### config.mk
export PLATFORM = ihp-sg13g2
export DESIGN_NAME = syn_fifo_thresh_flat
export DESIGN_NICKNAME = d
export VERILOG_FILES = /design/src/rtl/syn_fifo_thresh_if.sv /design/src/rtl/syn_fifo_thresh.sv /design/src/flat_wrapper.sv
export SDC_FILE = /design/constraint.sdc
export NUM_CORES = 1
export LEC_CHECK = 0
export BUFFER_PORTS_ARGS = -buffer_cell sg13g2_buf_2
export CORE_ASPECT_RATIO = 0.9
export CORE_MARGIN = 25
export CORE_UTILIZATION = 30
export DETAILED_ROUTE_END_ITERATION = 8
export PLACE_DENSITY_LB_ADDON = 0.08
export SYNTH_ARGS = -nofsm -noshare
export SYNTH_HDL_FRONTEND = slang
export SYNTH_SLANG_ARGS = --single-unit
### constraint.sdc
create_clock -name clk -period 1.2 [get_ports clk]
set_input_delay 0.06 -clock clk [delete_from_list [all_inputs] [get_ports clk]]
set_output_delay 0.06 -clock clk [all_outputs]
set_load 0.01 [all_outputs]
### src/rtl/syn_fifo_thresh_if.sv
// Bundles the FIFO's producer/consumer signals. The master side drives the FIFO
// and the slave side is the FIFO itself.
interface syn_fifo_thresh_if #(
    parameter int unsigned DEPTH      = 16,
    parameter int unsigned DATA_WIDTH = 8
);
    localparam int unsigned CW = $clog2(DEPTH) + 1;

    logic                  w_en;
    logic [DATA_WIDTH-1:0] data_in;
    logic                  r_en;
    logic [DATA_WIDTH-1:0] data_out;
    logic                  full;
    logic                  empty;
    logic                  almost_full;
    logic                  almost_empty;
    logic [CW-1:0]         count;
    logic                  overflow;
    logic                  underflow;
    logic                  clr_err;

    modport master (
        output w_en, data_in, r_en, clr_err,
        input  data_out, full, empty, almost_full, almost_empty, count,
               overflow, underflow
    );

    modport slave (
        input  w_en, data_in, r_en, clr_err,
        output data_out, full, empty, almost_full, almost_empty, count,
               overflow, underflow
    );
endinterface

### src/rtl/syn_fifo_thresh.sv
// Single-clock FIFO with exact occupancy count, programmable almost-full /
// almost-empty thresholds and sticky overflow/underflow flags.
// Define SYN_FIFO_THRESH_FWFT_EN for first-word-fall-through reads; the default
// build uses a registered read with one cycle of latency.
module syn_fifo_thresh #(
    parameter int unsigned DEPTH      = 16,
    parameter int unsigned DATA_WIDTH = 8,
    parameter int unsigned AF_THRESH  = DEPTH - 2,
    parameter int unsigned AE_THRESH  = 2
) (
    input  logic               clk,
    input  logic               rst_n,
    syn_fifo_thresh_if.slave   bus
);
    localparam int unsigned AW = $clog2(DEPTH);
    localparam int unsigned CW = AW + 1;

    logic [DATA_WIDTH-1:0] mem [DEPTH];
    logic [AW-1:0]         w_ptr;
    logic [AW-1:0]         r_ptr;
    logic [CW-1:0]         count_q;
    logic                  overflow_q;
    logic                  underflow_q;
    logic                  full_c;
    logic                  empty_c;
    logic                  wr_ok;
    logic                  rd_ok;

    // Status decodes of the registered occupancy.
    assign full_c           = (count_q == CW'(DEPTH));
    assign empty_c          = (count_q == '0);
    assign bus.full         = full_c;
    assign bus.empty        = empty_c;
    assign bus.almost_full  = (count_q >= CW'(AF_THRESH));
    assign bus.almost_empty = (count_q <= CW'(AE_THRESH));
    assign bus.count        = count_q;
    assign bus.overflow     = overflow_q;
    assign bus.underflow    = underflow_q;

    // A request is only accepted when the FIFO can honour it this cycle.
    assign wr_ok = bus.w_en & ~full_c;
    assign rd_ok = bus.r_en & ~empty_c;

    // Storage array; deliberately not reset, pointers make stale data unreachable.
    always_ff @(posedge clk) begin
        if (rst_n && wr_ok) begin
            mem[w_ptr] <= bus.data_in;
        end
    end

    // Pointers and occupancy; pointers wrap naturally at the power-of-two depth.
    always_ff @(posedge clk) begin
        if (!rst_n) begin
            w_ptr   <= '0;
            r_ptr   <= '0;
            count_q <= '0;
        end else begin
            if (wr_ok) begin
                w_ptr <= w_ptr + AW'(1);
            end
            if (rd_ok) begin
                r_ptr <= r_ptr + AW'(1);
            end
            count_q <= count_q + CW'(wr_ok) - CW'(rd_ok);
        end
    end

    // Sticky error flags; a new error in the same cycle as clr_err keeps the flag set.
    always_ff @(posedge clk) begin
        if (!rst_n) begin
            overflow_q  <= 1'b0;
            underflow_q <= 1'b0;
        end else begin
            if (bus.w_en && full_c) begin
                overflow_q <= 1'b1;
            end else if (bus.clr_err) begin
                overflow_q <= 1'b0;
            end
            if (bus.r_en && empty_c) begin
                underflow_q <= 1'b1;
            end else if (bus.clr_err) begin
                underflow_q <= 1'b0;
            end
        end
    end

`ifdef SYN_FIFO_THRESH_FWFT_EN
    // Head entry is presented directly; zero when nothing is stored.
    assign bus.data_out = empty_c ? '0 : mem[r_ptr];
`else
    logic [DATA_WIDTH-1:0] dout_q;

    // Registered read port; holds the last popped word between reads.
    always_ff @(posedge clk) begin
        if (!rst_n) begin
            dout_q <= '0;
        end else if (rd_ok) begin
            dout_q <= mem[r_ptr];
        end
    end

    assign bus.data_out = dout_q;
`endif

endmodule
### src/flat_wrapper.sv
// flat-port wrapper written by rule: the top's interface ports become plain ports
module syn_fifo_thresh_flat 
#(
    parameter int unsigned DEPTH      = 16,
    parameter int unsigned DATA_WIDTH = 8,
    parameter int unsigned AF_THRESH  = DEPTH - 2,
    parameter int unsigned AE_THRESH  = 2
)
  (clk, rst_n, bus_w_en, bus_data_in, bus_r_en, bus_clr_err, bus_data_out, bus_full, bus_empty, bus_almost_full, bus_almost_empty, bus_count, bus_overflow, bus_underflow);
  syn_fifo_thresh_if #(.DEPTH(DEPTH), .DATA_WIDTH(DATA_WIDTH)) bus_i ();
  input  logic clk;
  input  logic rst_n;
  input wire logic [$bits(bus_i.w_en)-1:0] bus_w_en;
  input wire logic [$bits(bus_i.data_in)-1:0] bus_data_in;
  input wire logic [$bits(bus_i.r_en)-1:0] bus_r_en;
  input wire logic [$bits(bus_i.clr_err)-1:0] bus_clr_err;
  output wire logic [$bits(bus_i.data_out)-1:0] bus_data_out;
  output wire logic [$bits(bus_i.full)-1:0] bus_full;
  output wire logic [$bits(bus_i.empty)-1:0] bus_empty;
  output wire logic [$bits(bus_i.almost_full)-1:0] bus_almost_full;
  output wire logic [$bits(bus_i.almost_empty)-1:0] bus_almost_empty;
  output wire logic [$bits(bus_i.count)-1:0] bus_count;
  output wire logic [$bits(bus_i.overflow)-1:0] bus_overflow;
  output wire logic [$bits(bus_i.underflow)-1:0] bus_underflow;
  assign bus_i.w_en = bus_w_en;
  assign bus_i.data_in = bus_data_in;
  assign bus_i.r_en = bus_r_en;
  assign bus_i.clr_err = bus_clr_err;
  assign bus_data_out = bus_i.data_out;
  assign bus_full = bus_i.full;
  assign bus_empty = bus_i.empty;
  assign bus_almost_full = bus_i.almost_full;
  assign bus_almost_empty = bus_i.almost_empty;
  assign bus_count = bus_i.count;
  assign bus_overflow = bus_i.overflow;
  assign bus_underflow = bus_i.underflow;
  syn_fifo_thresh #(.DEPTH(DEPTH), .DATA_WIDTH(DATA_WIDTH), .AF_THRESH(AF_THRESH), .AE_THRESH(AE_THRESH)) u_core (.clk(clk), .rst_n(rst_n), .bus(bus_i));
endmodule
Yosys cells after proc, flatten, opt, wreduce, memory -nomap -nowiden. Memory sizes are Yosys's and may differ from the RTL's. A register that Yosys moved wholly into a read port is not among the register bits. Cells that the tools add are included.

Flip-flop bits (word level): 15. Output and inout bits: 19. Memory bits (read-only): 0. Memories: 1. Latch bits: 0. Memory bits (writable): 128. Input bits: 13. Logic and storage cells: 29.

Equal/unequal tests: 1. Reduce and logical (&&, ||, !) cells: 7. Multiply operators: 0. Divide/modulo/power cells: 0. Bitwise operators: 4. Add/sub/neg operators: 4. Shift operators: 0. $lt $le $gt $ge: 2. Multiplexer cells: 5.

Memory list: u_core.mem (words 16, width 8, rd ports 1, clocked after Yosys merged registers in 1, write ports 1, line syn_fifo_thresh.sv:18) `logic [DATA_WIDTH-1:0] mem [DEPTH];`.

Operator list (number): adder 4 x 1 -> 4 bit (second input constant) (2); adder 5 x 1 -> 5 bit (1); equality test 5 bit (second input constant) (1); >= comparator 5 x 4 -> 1 bit (second input constant) (1); less-or-equal comparator 5 x 2 -> 1 bit (second input constant) (1); zero test 5 bit (1); 2-to-1 mux 1 bit (5); subtractor 5 x 1 -> 5 bit (1); nonzero test 2 bit (2); logical AND 1 bit (3); bitwise AND 1 bit (2); NOT 1 bit (2); zero test 1 bit (1).

Depth between registers and ports, before layout. Gate-level depths: netlist of the first run.

Depth in word-level cells: 6. Gate-level depth with buffers: 8. Mapped depth without buffers: 4.

Least setup slack after synthesis of the first run. OpenSTA, ideal clock, no wires.

Path type: register to register. Start: register u_core.count_q[2], in the netlist u_core.bus.count[2]. End: memory u_core.mem[13][0]. Arrival time: 1.127 ns. Path buffers: 4. Cell stages (with the launch flop): 9. Required time: 1.081 ns. Library setup time: 0.119 ns. Setup slack: -0.046 ns. Period minus slack after synthesis: 1.246 ns. Cells stage by stage: dfrbpq_1 buf_16 or4_2 o21ai_1 buf_4 buf_16 nor3_2 buf_8 mux2_1.

Word-level cells in the longest chain between the ends: 6.

Ends and longest elaborated chain: start: declaration (line syn_fifo_thresh.sv:21) `logic [CW-1:0] count_q;`; start signal: assignment (line syn_fifo_thresh.sv:64) `count_q <= count_q + CW'(wr_ok) - CW'(rd_ok);`; equality test 5 bit (line syn_fifo_thresh.sv:30) `assign full_c = (count_q == CW'(DEPTH));`; NOT 1 bit (line syn_fifo_thresh.sv:41) `assign wr_ok = bus.w_en & ~full_c;`; bitwise AND 1 bit (line syn_fifo_thresh.sv:41); logical AND 1 bit (line syn_fifo_thresh.sv:46) `if (rst_n && wr_ok) begin`; 2-to-1 mux 1 bit (line syn_fifo_thresh.sv:46); 2-to-1 mux 1 bit (implied by the code) (line syn_fifo_thresh.sv:47) `mem[w_ptr] <= bus.data_in;`; end: declaration (line syn_fifo_thresh.sv:18).

Every way passes these cells.

Final worst setup path of the first run.
Start: register u_core.count_q[0], in the netlist u_core.bus.count[0]. End: memory u_core.mem[3][1].

The elaborated chain is that of the path after synthesis.

==> results.tsv, run 1 <==
metric	value	unit
crit_path_frequent_cell	buf_8	
antenna_found_initial	0	
synth_compound_area_share	2.395	%
instances_no_fill	801	
drv_cap	0	
start_kind	register	
yosysTopAreaCellShare	54.88	%
final_layout_size_suffix_gt1_share	20.10	%
synth_top_area_cell	dfrbpq_1	
fillers	2633	
std_cell_rows	52	
clk_latency	0.37	ns
mostFrequentLayoutCells	tiehi, dfrbpq_1, mux2_1, buf_8, buf_2	
clock_path_buffers	3	
combPwrFrac	16.5	%
max_freq	0.8128	GHz
layout_setup_ws	-0.03030	ns
root_buffer	buf_8	
crit_type	register to register	
synthMuxAreaShare	29.08	%
fin_crit_sh	102.5	%
cts_tree	done	
n_antenna_cell	0	
violations	fanout limit, setup timing	
synth_flop_cell	dfrbpq_1	
ir_drop	7630	uV
power.share.sequential	48.0	%
die-area	68660	um2
synth_cell_types	35	
path_clk_slew	0.03	ns
hold_viol_final	0	
worst_pin_slew	0.2527	ns
die_y	251.1	um
synth-seq-area-share	54.88	%
viasPerCell	5.680	
fp.coreArea	43780	um2
cts.htree.levels	5	
rsz0062_at_grt	yes	
p_switching	3.108	mW
yosys-top-cells-area	dfrbpq_1, mux2_1, mux4_1, buf_4, a21oi_1	
ant_nets	0	
slew_headroom	89.92	%
drt_first_pass_iters	4	
clockPowerShare	35.5	%
routed-wl-metal3	13.10	mm
critPathMaxStageDelay	0.26	ns
min_path_type	primary input to register	
drt_iter0_drc	190	
grt_pass1_wl	39.63	mm
cpLargestDelayFamily	buffers and inverters	
crit_required	1.44	ns
fin_skew	0.005735	ns
synthXorXnorAreaFrac	0.2154	%
p_total	16.17	mW
hpwl	19.20	mm
period_needed	1.230	ns
vias	4550	
powerDensity	942.8	nW/um2
p_leak	1789	nW
synth_seq_cells	151	
metal4_length	76	um
outcome	finished with violations	
grt_pass1_vias	5179	
cp_num_buf_inv	3	
num_io_pins	32	
cts.sinks	151	
endpoint_kind	register	
area_growth	27.22	%
wl_metal2	13.40	mm
p_int	13.06	mW
dp_slack	-0.05713	ns
finalSetupViolCount	40	
dp.cells	725	
remaining_drc_errors	0	
syn_avg_cell_area	26.17	um2
cpMaxStageDelayCell	or4_2	
routedWlPerCell	33.18	um
numCtsBuffers	49	
layout_commonest_cell	tiehi	
grt-ovfl-total	0	
worstPathArrival	1.47	ns
netlist_area	13480	um2
grtUsageTotal	5.280	%
portBuffers	31	
whs	0.2725	ns
wl	26.58	mm
ys.warnings.count	1	
final_max_slew_viol_count	0	
final_nets	807	
synth_comb_area_leader	multiplexers	
switching_share	19.22	%
worstPathMaxFanout	8	
drv_fanout	1	
grt_max_degree	17	
syn_inst	515	
initial_core_util	30.79	%
routabilityCongestion	0.4520	
path_cells	or4_2, o21ai_1, buf_8, buf_2, nor4_2, buf_8, mux2_1	
n_tap_cell	0	
die_x	273.4	um
synthSimpleGateAreaFrac	6.192	%
## synth_stat cells, drive strengths merged (7+ instances only)
library cell	n
dfrbpq	151
mux2	132
buf	54
mux4	40
a21oi	22
nand2	22
nor2	13
nor3	10
inv	9
dlygate4sd2	8
o21ai	8
nand3	7
## kinds of logic (layout without fill, tap and decap cells)
family          Yosys count  count (layout)
buf+inv                  71             207
compound gates           34              34
other cells               1             151
simple gates             84              84
flops                   151             151
xor+xnor                  2               2
mux                     172             172
## routing by layer
layer	up-vias	part of all wire [%]	GRT usage [%]
Metal1	2438	-	-
Metal2	2093	50	11.68
Metal3	19	49	9.605
Metal4	0	0.29	0
Metal5	-	0	0
## flip-flops by register name, summed over array words and instances (netlist names)
signal / count
u_core.bus.underflow: 1
u_core.r_ptr: 4
u_core.bus.overflow: 1
u_core.bus.count: 5
u_core.mem: 128
u_core.w_ptr: 4
u_core.bus.data_out: 8
## power groups by stage
stage               logic (mW)  clock network, mW  registers [mW]
finish                    2.67               5.74            7.76
global route              2.93               6.09            7.80
CTS                       2.59               5.84            7.76
detailed placement        2.51                  0            7.82
global placement          2.52                  0            7.81
floorplan                 1.79                  0            7.79
## tightest hold or removal path, cell delays in order
cell and delay [ns]:
dlygate4sd3_1 0.34, buf_2 0.09, mux2_1 0.09
## repair_timing
action,in CTS,in global routing
hold buffers,11,1
setup endpoints to repair,89,139
gates cloned,0,0
gates resized for setup,10,21
pin swaps,5,9
hold endpoints to repair,23,4
setup buffers,2,4
## worst paths after layout
check / slack [ns] / cells after the start / start / end
setup / recovery: -0.03 / 7 / u_core.bus.count[0]$_SDFF_PN0_ / u_core.mem[3][1]$_DFFE_PP_
hold / removal: 0.27 / 3 / bus_data_in[2] / u_core.mem[6][2]$_DFFE_PP_
setup reg to reg: -0.03 / 7 / u_core.bus.count[0]$_SDFF_PN0_ / u_core.mem[3][1]$_DFFE_PP_
hold reg to reg: 0.30 / 2 / u_core.bus.data_out[3]$_SDFFE_PN0P_ / u_core.bus.data_out[3]$_SDFFE_PN0P_
## through the flow
step	utilization, %	TNS, ns	area, um2
after CTS	38.75	-0.7776	16960
after global placement	34.56	-1.039	15130
after global routing	39.17	-7.633	17150
after detailed placement	34.56	-0.9950	15130
after floorplan	-	-0.09823	14570
final	39.17	-0.4048	17150
## layout make-up
class                      instances  area [um2]  share of cell area, %
timing repair buffer             140        1885                  10.99
multi-input combinational        292        5158                  30.08
clock buffer                      49        1504                  8.772
tie                              151        1096                  6.391
inverter                           9       52.62                 0.3068
sequential                       151        7403                  43.17
clock inverter                     9       48.99                 0.2857
(Power assumes the default switching activity.)
==> run 2: changes to the inputs <==
--- a/config.mk
+++ b/config.mk
@@ -8,8 +8,9 @@
 export BUFFER_PORTS_ARGS = -buffer_cell sg13g2_buf_2
 export CORE_ASPECT_RATIO = 0.9
 export CORE_MARGIN = 25
-export CORE_UTILIZATION = 30
+export CORE_UTILIZATION = 55
 export DETAILED_ROUTE_END_ITERATION = 8
+export GPL_TIMING_DRIVEN = 0
 export PLACE_DENSITY_LB_ADDON = 0.08
 export SYNTH_ARGS = -nofsm -noshare
 export SYNTH_HDL_FRONTEND = slang
==> run 2 against run 1 <==
Net effect:
- the run still ends with fanout limit, setup timing unresolved
- die area fell by 38%
- clock power barely moved
- flip-flop and latch count did not move
- critical endpoint is now u_core.mem[6][3]$_DFFE_PP_
- critical path depth did not move
- highest routed layer unchanged
- sequential power barely moved
==> results.tsv, run 2 (synthesis gave the netlist of run 1 again) <==
metric	value	unit	change
die_y	198.5	um	-21%
clk_latency	0.37	ns	about the same
cts.sinks	151		unchanged
dp_slack	-0.9064	ns	-0.8493 ns
drv_fanout	1		unchanged
portBuffers	20		-35%
hold_depth	3		unchanged
regMostFlops	u_core.mem		
reg2reg_from	u_core.bus.count[2]$_SDFF_PN0_		
drv_cap	0		unchanged
final_nets	810		+0.37%
routedWlPerCell	32.14	um	-3.1%
critPathMaxStageDelay	0.26	ns	about the same
layout_setup_ws	-0.09119	ns	-0.06088 ns
ir_drop	11170	uV	+46%
final_max_slew_viol_count	0		unchanged
rr_worst_depth	7		unchanged
fillers	895		-66%
worstPathArrival	1.54	ns	+0.07 ns
clock_path_buffers	3		unchanged
grtUsageTotal	8.336	%	+3.1 points
cts_tree	done		
cts.htree.levels	5		unchanged
cpLargestDelayFamily	buffers and inverters		
worst_pin_slew	0.3491	ns	+0.09640 ns
grt_pass1_wl	39.21	mm	-1.1%
powerDensity	939.5	nW/um2	-0.36%
crit_path_end	u_core.mem[6][3]$_DFFE_PP_		
period_needed	1.291	ns	+0.06088 ns
start_kind	register		
rsz0062_at_grt	yes		
viasPerCell	5.952		+4.8%
p_leak	548.3	nW	-69%
path_cells	or4_2, o21ai_1, buf_4, buf_2, nor3_1, buf_8, mux2_1		
use_metal3	13.77	%	+4.2 points
max_freq	0.7745	GHz	-4.7%
crit_start	u_core.bus.count[2]$_SDFF_PN0_		
outcome	finished with violations		
vias	4791		+5.3%
die_x	215.0	um	-21%
path_clk_slew	0.03	ns	about the same
endpoint_kind	register		
multi_input_area	5160	um2	about the same
drt_first_pass_iters	4		unchanged
metal2_usage	19.68	%	+8.0 points
fp.coreArea	23580	um2	-46%
initial_core_util	57.16	%	+26 points
fin_crit_sh	107.6	%	+5.1 points
dp.cells	712		-1.8%
antenna_found_initial	0		unchanged
numCtsBuffers	49		unchanged
worstPathMaxFanout	8		unchanged
metal4_usage	0.5046	%	+0.50 points
layout_commonest_cell	tiehi		
p_total	16.31	mW	+0.87%
fin_skew	0.005517	ns	-0.0002180 ns
root_buffer	buf_8		
slew_headroom	86.08	%	-3.8 points
mostFrequentLayoutCells	tiehi, dfrbpq_1, mux2_1, buf_8, mux4_1		
routed-wl-metal3	11.74	mm	-10%
num_io_pins	32		unchanged
finalSetupViolCount	128		+220%
whs	0.2860	ns	+0.01342 ns
area_growth	28.79	%	
grt_pass1_vias	5137		-0.81%
drt_iter0_drc	214		+13%
largest_reg_flops	128		unchanged
busiest_layer	Metal2		
ant_nets	0		unchanged
fin_util	73.62	%	+34 points
n_antenna_cell	0		unchanged
wl_metal2	13.31	mm	-0.72%
n_tap_cell	0		unchanged
worstReg2RegEnd	u_core.mem[6][3]$_DFFE_PP_		
routabilityCongestion	0.5257		+16%
instances_no_fill	805		+0.50%
grt_max_degree	17		unchanged
metal4_length	824	um	+980%
ff_latch_area	7405	um2	about the same
cp_num_buf_inv	3		unchanged
crit_type	register to register		
final_layout_size_suffix_gt1_share	20.50	%	+0.40 points
cpMaxStageDelayCell	or4_2		
worstSetupPathDepth	7		unchanged
crit_required	1.45	ns	about the same
hold_viol_final	0		unchanged
std_cell_rows	38		-27%
reg2reg_slack	-0.09	ns	-0.06 ns
wl	25.88	mm	-2.6%
remaining_drc_errors	0		unchanged
grt-ovfl-total	0		unchanged
violations	fanout limit, setup timing		
hpwl	16.92	mm	-12%
die-area	42680	um2	-38%
min_path_type	primary input to register		
run 2: cell types whose count changed in the layout (fill, tap and decap cells not counted), moves of 4 or more:
cell / before / now
buf_1: 41 / 35
buf_16: 20 / 24
buf_2: 49 / 36
buf_4: 4 / 25
buf_8: 63 / 53
dlygate4sd2_1: 0 / 8
run 2: worst min path at each step:
stage / slack [ns] / to / start
after floorplan: 0.23 / u_core.bus.overflow$_SDFFE_PN0P_ / bus_clr_err
after global placement: 0.28 / u_core.bus.overflow$_SDFFE_PN0P_ / bus_w_en
after detailed placement: 0.28 / u_core.mem[7][1]$_DFFE_PP_ / bus_data_in[1]
after CTS: 0.26 / u_core.mem[12][4]$_DFFE_PP_ / bus_data_in[4]
after global routing: 0.24 / u_core.mem[12][7]$_DFFE_PP_ / bus_data_in[7]
final: 0.29 / u_core.mem[12][7]$_DFFE_PP_ / bus_data_in[7]
run 2: per-stage QoR:
step                      setup TNS [ns]  cell area (um2)
after floorplan                 -0.09823            14570
after global placement            -12.58            14750
after detailed placement          -36.23            14950
after CTS                         -8.495            17300
after global routing              -12.61            17360
final                             -6.299            17360
run 2: final cells by class:
type	count	area share (%)
Timing Repair Buffer	85	6.104
Multi-Input combinational cell	292	29.72
Sequential cell	151	42.65
Inverter	9	0.3240
Tie cell	151	6.313
Clock inverter	9	0.2822
Buffer	58	5.895
Clock buffer	50	8.706
run 2: metal layers:
layer   part of all wire, %  vias up
Metal5                    0        -
Metal4                  3.2        0
Metal3                   45       94
Metal2                   51     2249
Metal1                    -     2448
run 2: what timing repair did:
action,in CTS,in global routing
hold buffers,12,0
pin swaps,14,13
setup buffers,24,3
hold endpoints to repair,55,0
resized for setup,64,17
setup endpoints to repair,144,151
run 2: worst reg2reg max path, delay by kind of cell, from the launching register on:
kind / cells / stage delay [ns]
buffers and inverters: 3 / 0.37
AND/OR/NAND/NOR: 2 / 0.33
flip-flops: 1 / 0.19
multiplexers: 1 / 0.15
AO/OA/AOI/OAI: 1 / 0.13
run 2: where the power goes:
part | switching (mW) | internal, mW | total, mW
combinational | 1.18 | 1.60 | 2.78
clock | 1.76 | 3.98 | 5.74
sequential | 0.208 | 7.58 | 7.79
total | 3.15 | 13.2 | 16.3
==> run 3: changes to the inputs <==
--- a/config.mk
+++ b/config.mk
@@ -11,7 +11,8 @@
 export CORE_UTILIZATION = 55
 export DETAILED_ROUTE_END_ITERATION = 8
 export GPL_TIMING_DRIVEN = 0
-export PLACE_DENSITY_LB_ADDON = 0.08
+export PLACE_DENSITY = 0.78
 export SYNTH_ARGS = -nofsm -noshare
 export SYNTH_HDL_FRONTEND = slang
 export SYNTH_SLANG_ARGS = --single-unit
+export TNS_END_PERCENT = 5
==> run 3 against run 2 <==
Net effect:
- the flow still finishes with violations (fanout limit, setup timing)
- cell area rose by 1.1%
- critical path depth increased by 1
- flip-flop and latch count did not move
- die area unchanged
- total power rose by 1.6%
- largest power group unchanged
- global-route usage hardly changed
- sequential share of layout area shrank 0.47 points
- hold slack gained 0.0025 ns
- clock skew is 0.00095 ns higher
- combinational power grew 10%
- critical endpoint is now u_core.mem[4][4]$_DFFE_PP_
==> results.tsv, run 3 (synthesis gave the netlist of run 1 again) <==
metric	value	unit	change
wl	26.63	mm	+2.9%
cts.htree.levels	5		unchanged
crit_required	1.45	ns	about the same
ant_nets	0		unchanged
rsz0062_at_grt	yes		
mostFrequentLayoutCells	tiehi, dfrbpq_1, mux2_1, buf_8, mux4_1		
outcome	finished with violations		
placed_area	14950	um2	unchanged
ir_drop	9526	uV	-15%
std_cell_rows	38		unchanged
num_io_pins	32		unchanged
combPwrFrac	18.5	%	+1.5 points
switching_share	19.56	%	+0.28 points
n_antenna_cell	0		unchanged
period_needed	1.304	ns	+0.01331 ns
vias	4925		+2.8%
start_kind	register		
area_growth	30.25	%	
clock_path_buffers	3		unchanged
fillers	860		-3.9%
numCtsBuffers	49		unchanged
die-area	42680	um2	unchanged
p_total	16.57	mW	+1.6%
drt_first_pass_iters	4		unchanged
path_clk_slew	0.03	ns	about the same
cts.sinks	151		unchanged
worst_pin_slew	0.3085	ns	-0.04056 ns
clockPowerShare	34.6	%	-0.6 points
slew_headroom	87.69	%	+1.6 points
root_buffer	buf_8		
fin_skew	0.006472	ns	+0.0009548 ns
whs	0.2885	ns	+0.002488 ns
regMostFlops	u_core.mem		
remaining_drc_errors	0		unchanged
viasPerCell	6.080		+2.2%
largest_reg_flops	128		unchanged
hpwl	17.59	mm	+4.0%
final_layout_size_suffix_gt1_share	21.98	%	+1.5 points
clk_latency	0.37	ns	about the same
grt_pass1_wl	39.06	mm	-0.39%
p_int	13.33	mW	+1.2%
final_max_slew_viol_count	0		unchanged
hold_viol_final	0		unchanged
fin_crit_sh	108.7	%	+1.1 points
endpoint_kind	register		
grt-ovfl-total	0		unchanged
finalSetupViolCount	130		+1.6%
portBuffers	20		unchanged
finalInstanceArea	17560	um2	+1.1%
violations	fanout limit, setup timing		
multi_input_area	5220	um2	+1.2%
die_x	215.0	um	unchanged
drv_fanout	1		unchanged
layout_commonest_cell	tiehi		
grtUsageTotal	8.302	%	-0.034 points
p_leak	544.1	nW	-0.78%
crit_type	register to register		
die_y	198.5	um	unchanged
grt_max_degree	17		unchanged
drt_iter0_drc	375		+75%
antenna_found_initial	0		unchanged
cts_tree	done		
powerDensity	943.8	nW/um2	+0.46%
routedWlPerCell	32.88	um	+2.3%
n_tap_cell	0		unchanged
p_switching	3.242	mW	+3.1%
max_freq	0.7666	GHz	-1.0%
worstPathMaxFanout	8		unchanged
worstPathArrival	1.55	ns	about the same
min_path_type	primary input to register		
drv_cap	0		unchanged
initial_core_util	57.16	%	unchanged
grt_pass1_vias	5011		-2.5%
power.share.sequential	46.9	%	-0.8 points
layout_setup_ws	-0.1045	ns	-0.01331 ns
final_nets	815		+0.62%
fp.coreArea	23580	um2	unchanged
ff_latch_area	7406	um2	about the same
routabilityCongestion	0.5160		-1.8%
## run 3: metrics by stage
| step | instances | setup slack [ns] | utilization (%) | TNS (ns) |
|---|---|---|---|---|
| after floorplan | 665 | -0.002737 | - | -0.09823 |
| after global placement | 685 | -0.1975 | 62.57 | -8.594 |
| after detailed placement | 712 | -0.8897 | 63.40 | -34.33 |
| after CTS | 800 | -0.1236 | 73.38 | -8.106 |
| after global routing | 810 | -0.1429 | 74.45 | -13.10 |
| final | 810 | -0.1045 | 74.45 | -5.910 |
## run 3: path summary, 6_finish.rpt
kind	end	slack, ns	cells past startpoint	from
worst min register to register	u_core.bus.data_out[0]$_SDFFE_PN0P_	0.30	2	u_core.bus.data_out[0]$_SDFFE_PN0P_
worst max register to register	u_core.mem[4][4]$_DFFE_PP_	-0.10	8	u_core.bus.count[0]$_SDFF_PN0_
worst max-delay path	u_core.mem[4][4]$_DFFE_PP_	-0.10	8	u_core.bus.count[0]$_SDFF_PN0_
worst min-delay path	u_core.mem[6][0]$_DFFE_PP_	0.29	3	bus_data_in[0]
## run 3: worst max-delay path: stages (launching register included)
cell and delay, ns:
dfrbpq_2 0.19, buf_2 0.09, buf_8 0.08, nor4_2 0.04
buf_1 0.08, a21oi_2 0.14, nand4_1 0.23, buf_8 0.17
mux2_1 0.15
## run 3: layer usage
| layer | up-vias | global-route usage, % | wire, um | part of all wire (%) |
|---|---|---|---|---|
| Metal2 | 2303 | 20.33 | 14170 | 53 |
| Metal3 | 145 | 13.26 | 11550 | 43 |
| Metal5 | - | 0 | 18 | 0.068 |
| Metal1 | 2472 | - | - | - |
| Metal4 | 5 | 0.3502 | 888 | 3.3 |
## run 3: area by class of cell
class,count,area share [%]
Buffer,59,5.891
Clock buffer,50,8.609
Clock inverter,9,0.2790
Inverter,9,0.3204
Multi-Input combinational cell,292,29.73
Sequential cell,151,42.19
Tie cell,151,6.242
Timing Repair Buffer,89,6.738
## run 3: power groups by stage
| stage | logic, mW | registers [mW] | clock network, mW |
|---|---|---|---|
| after floorplan | 1.79 | 7.79 | 0 |
| after global placement | 2.32 | 7.80 | 0 |
| after detailed placement | 2.46 | 7.82 | 0 |
| after CTS | 2.82 | 7.76 | 5.76 |
| after global routing | 3.26 | 7.81 | 6.04 |
| final | 3.06 | 7.77 | 5.74 |
## run 3: timing repair
action                                  in CTS  in global routing
gates resized for setup                     71                 29
endpoints found under the hold margin       54                  0
pin swaps                                    9                 14
setup buffers                               18                 12
hold buffers                                13                  0
endpoints found under the setup margin     148                149
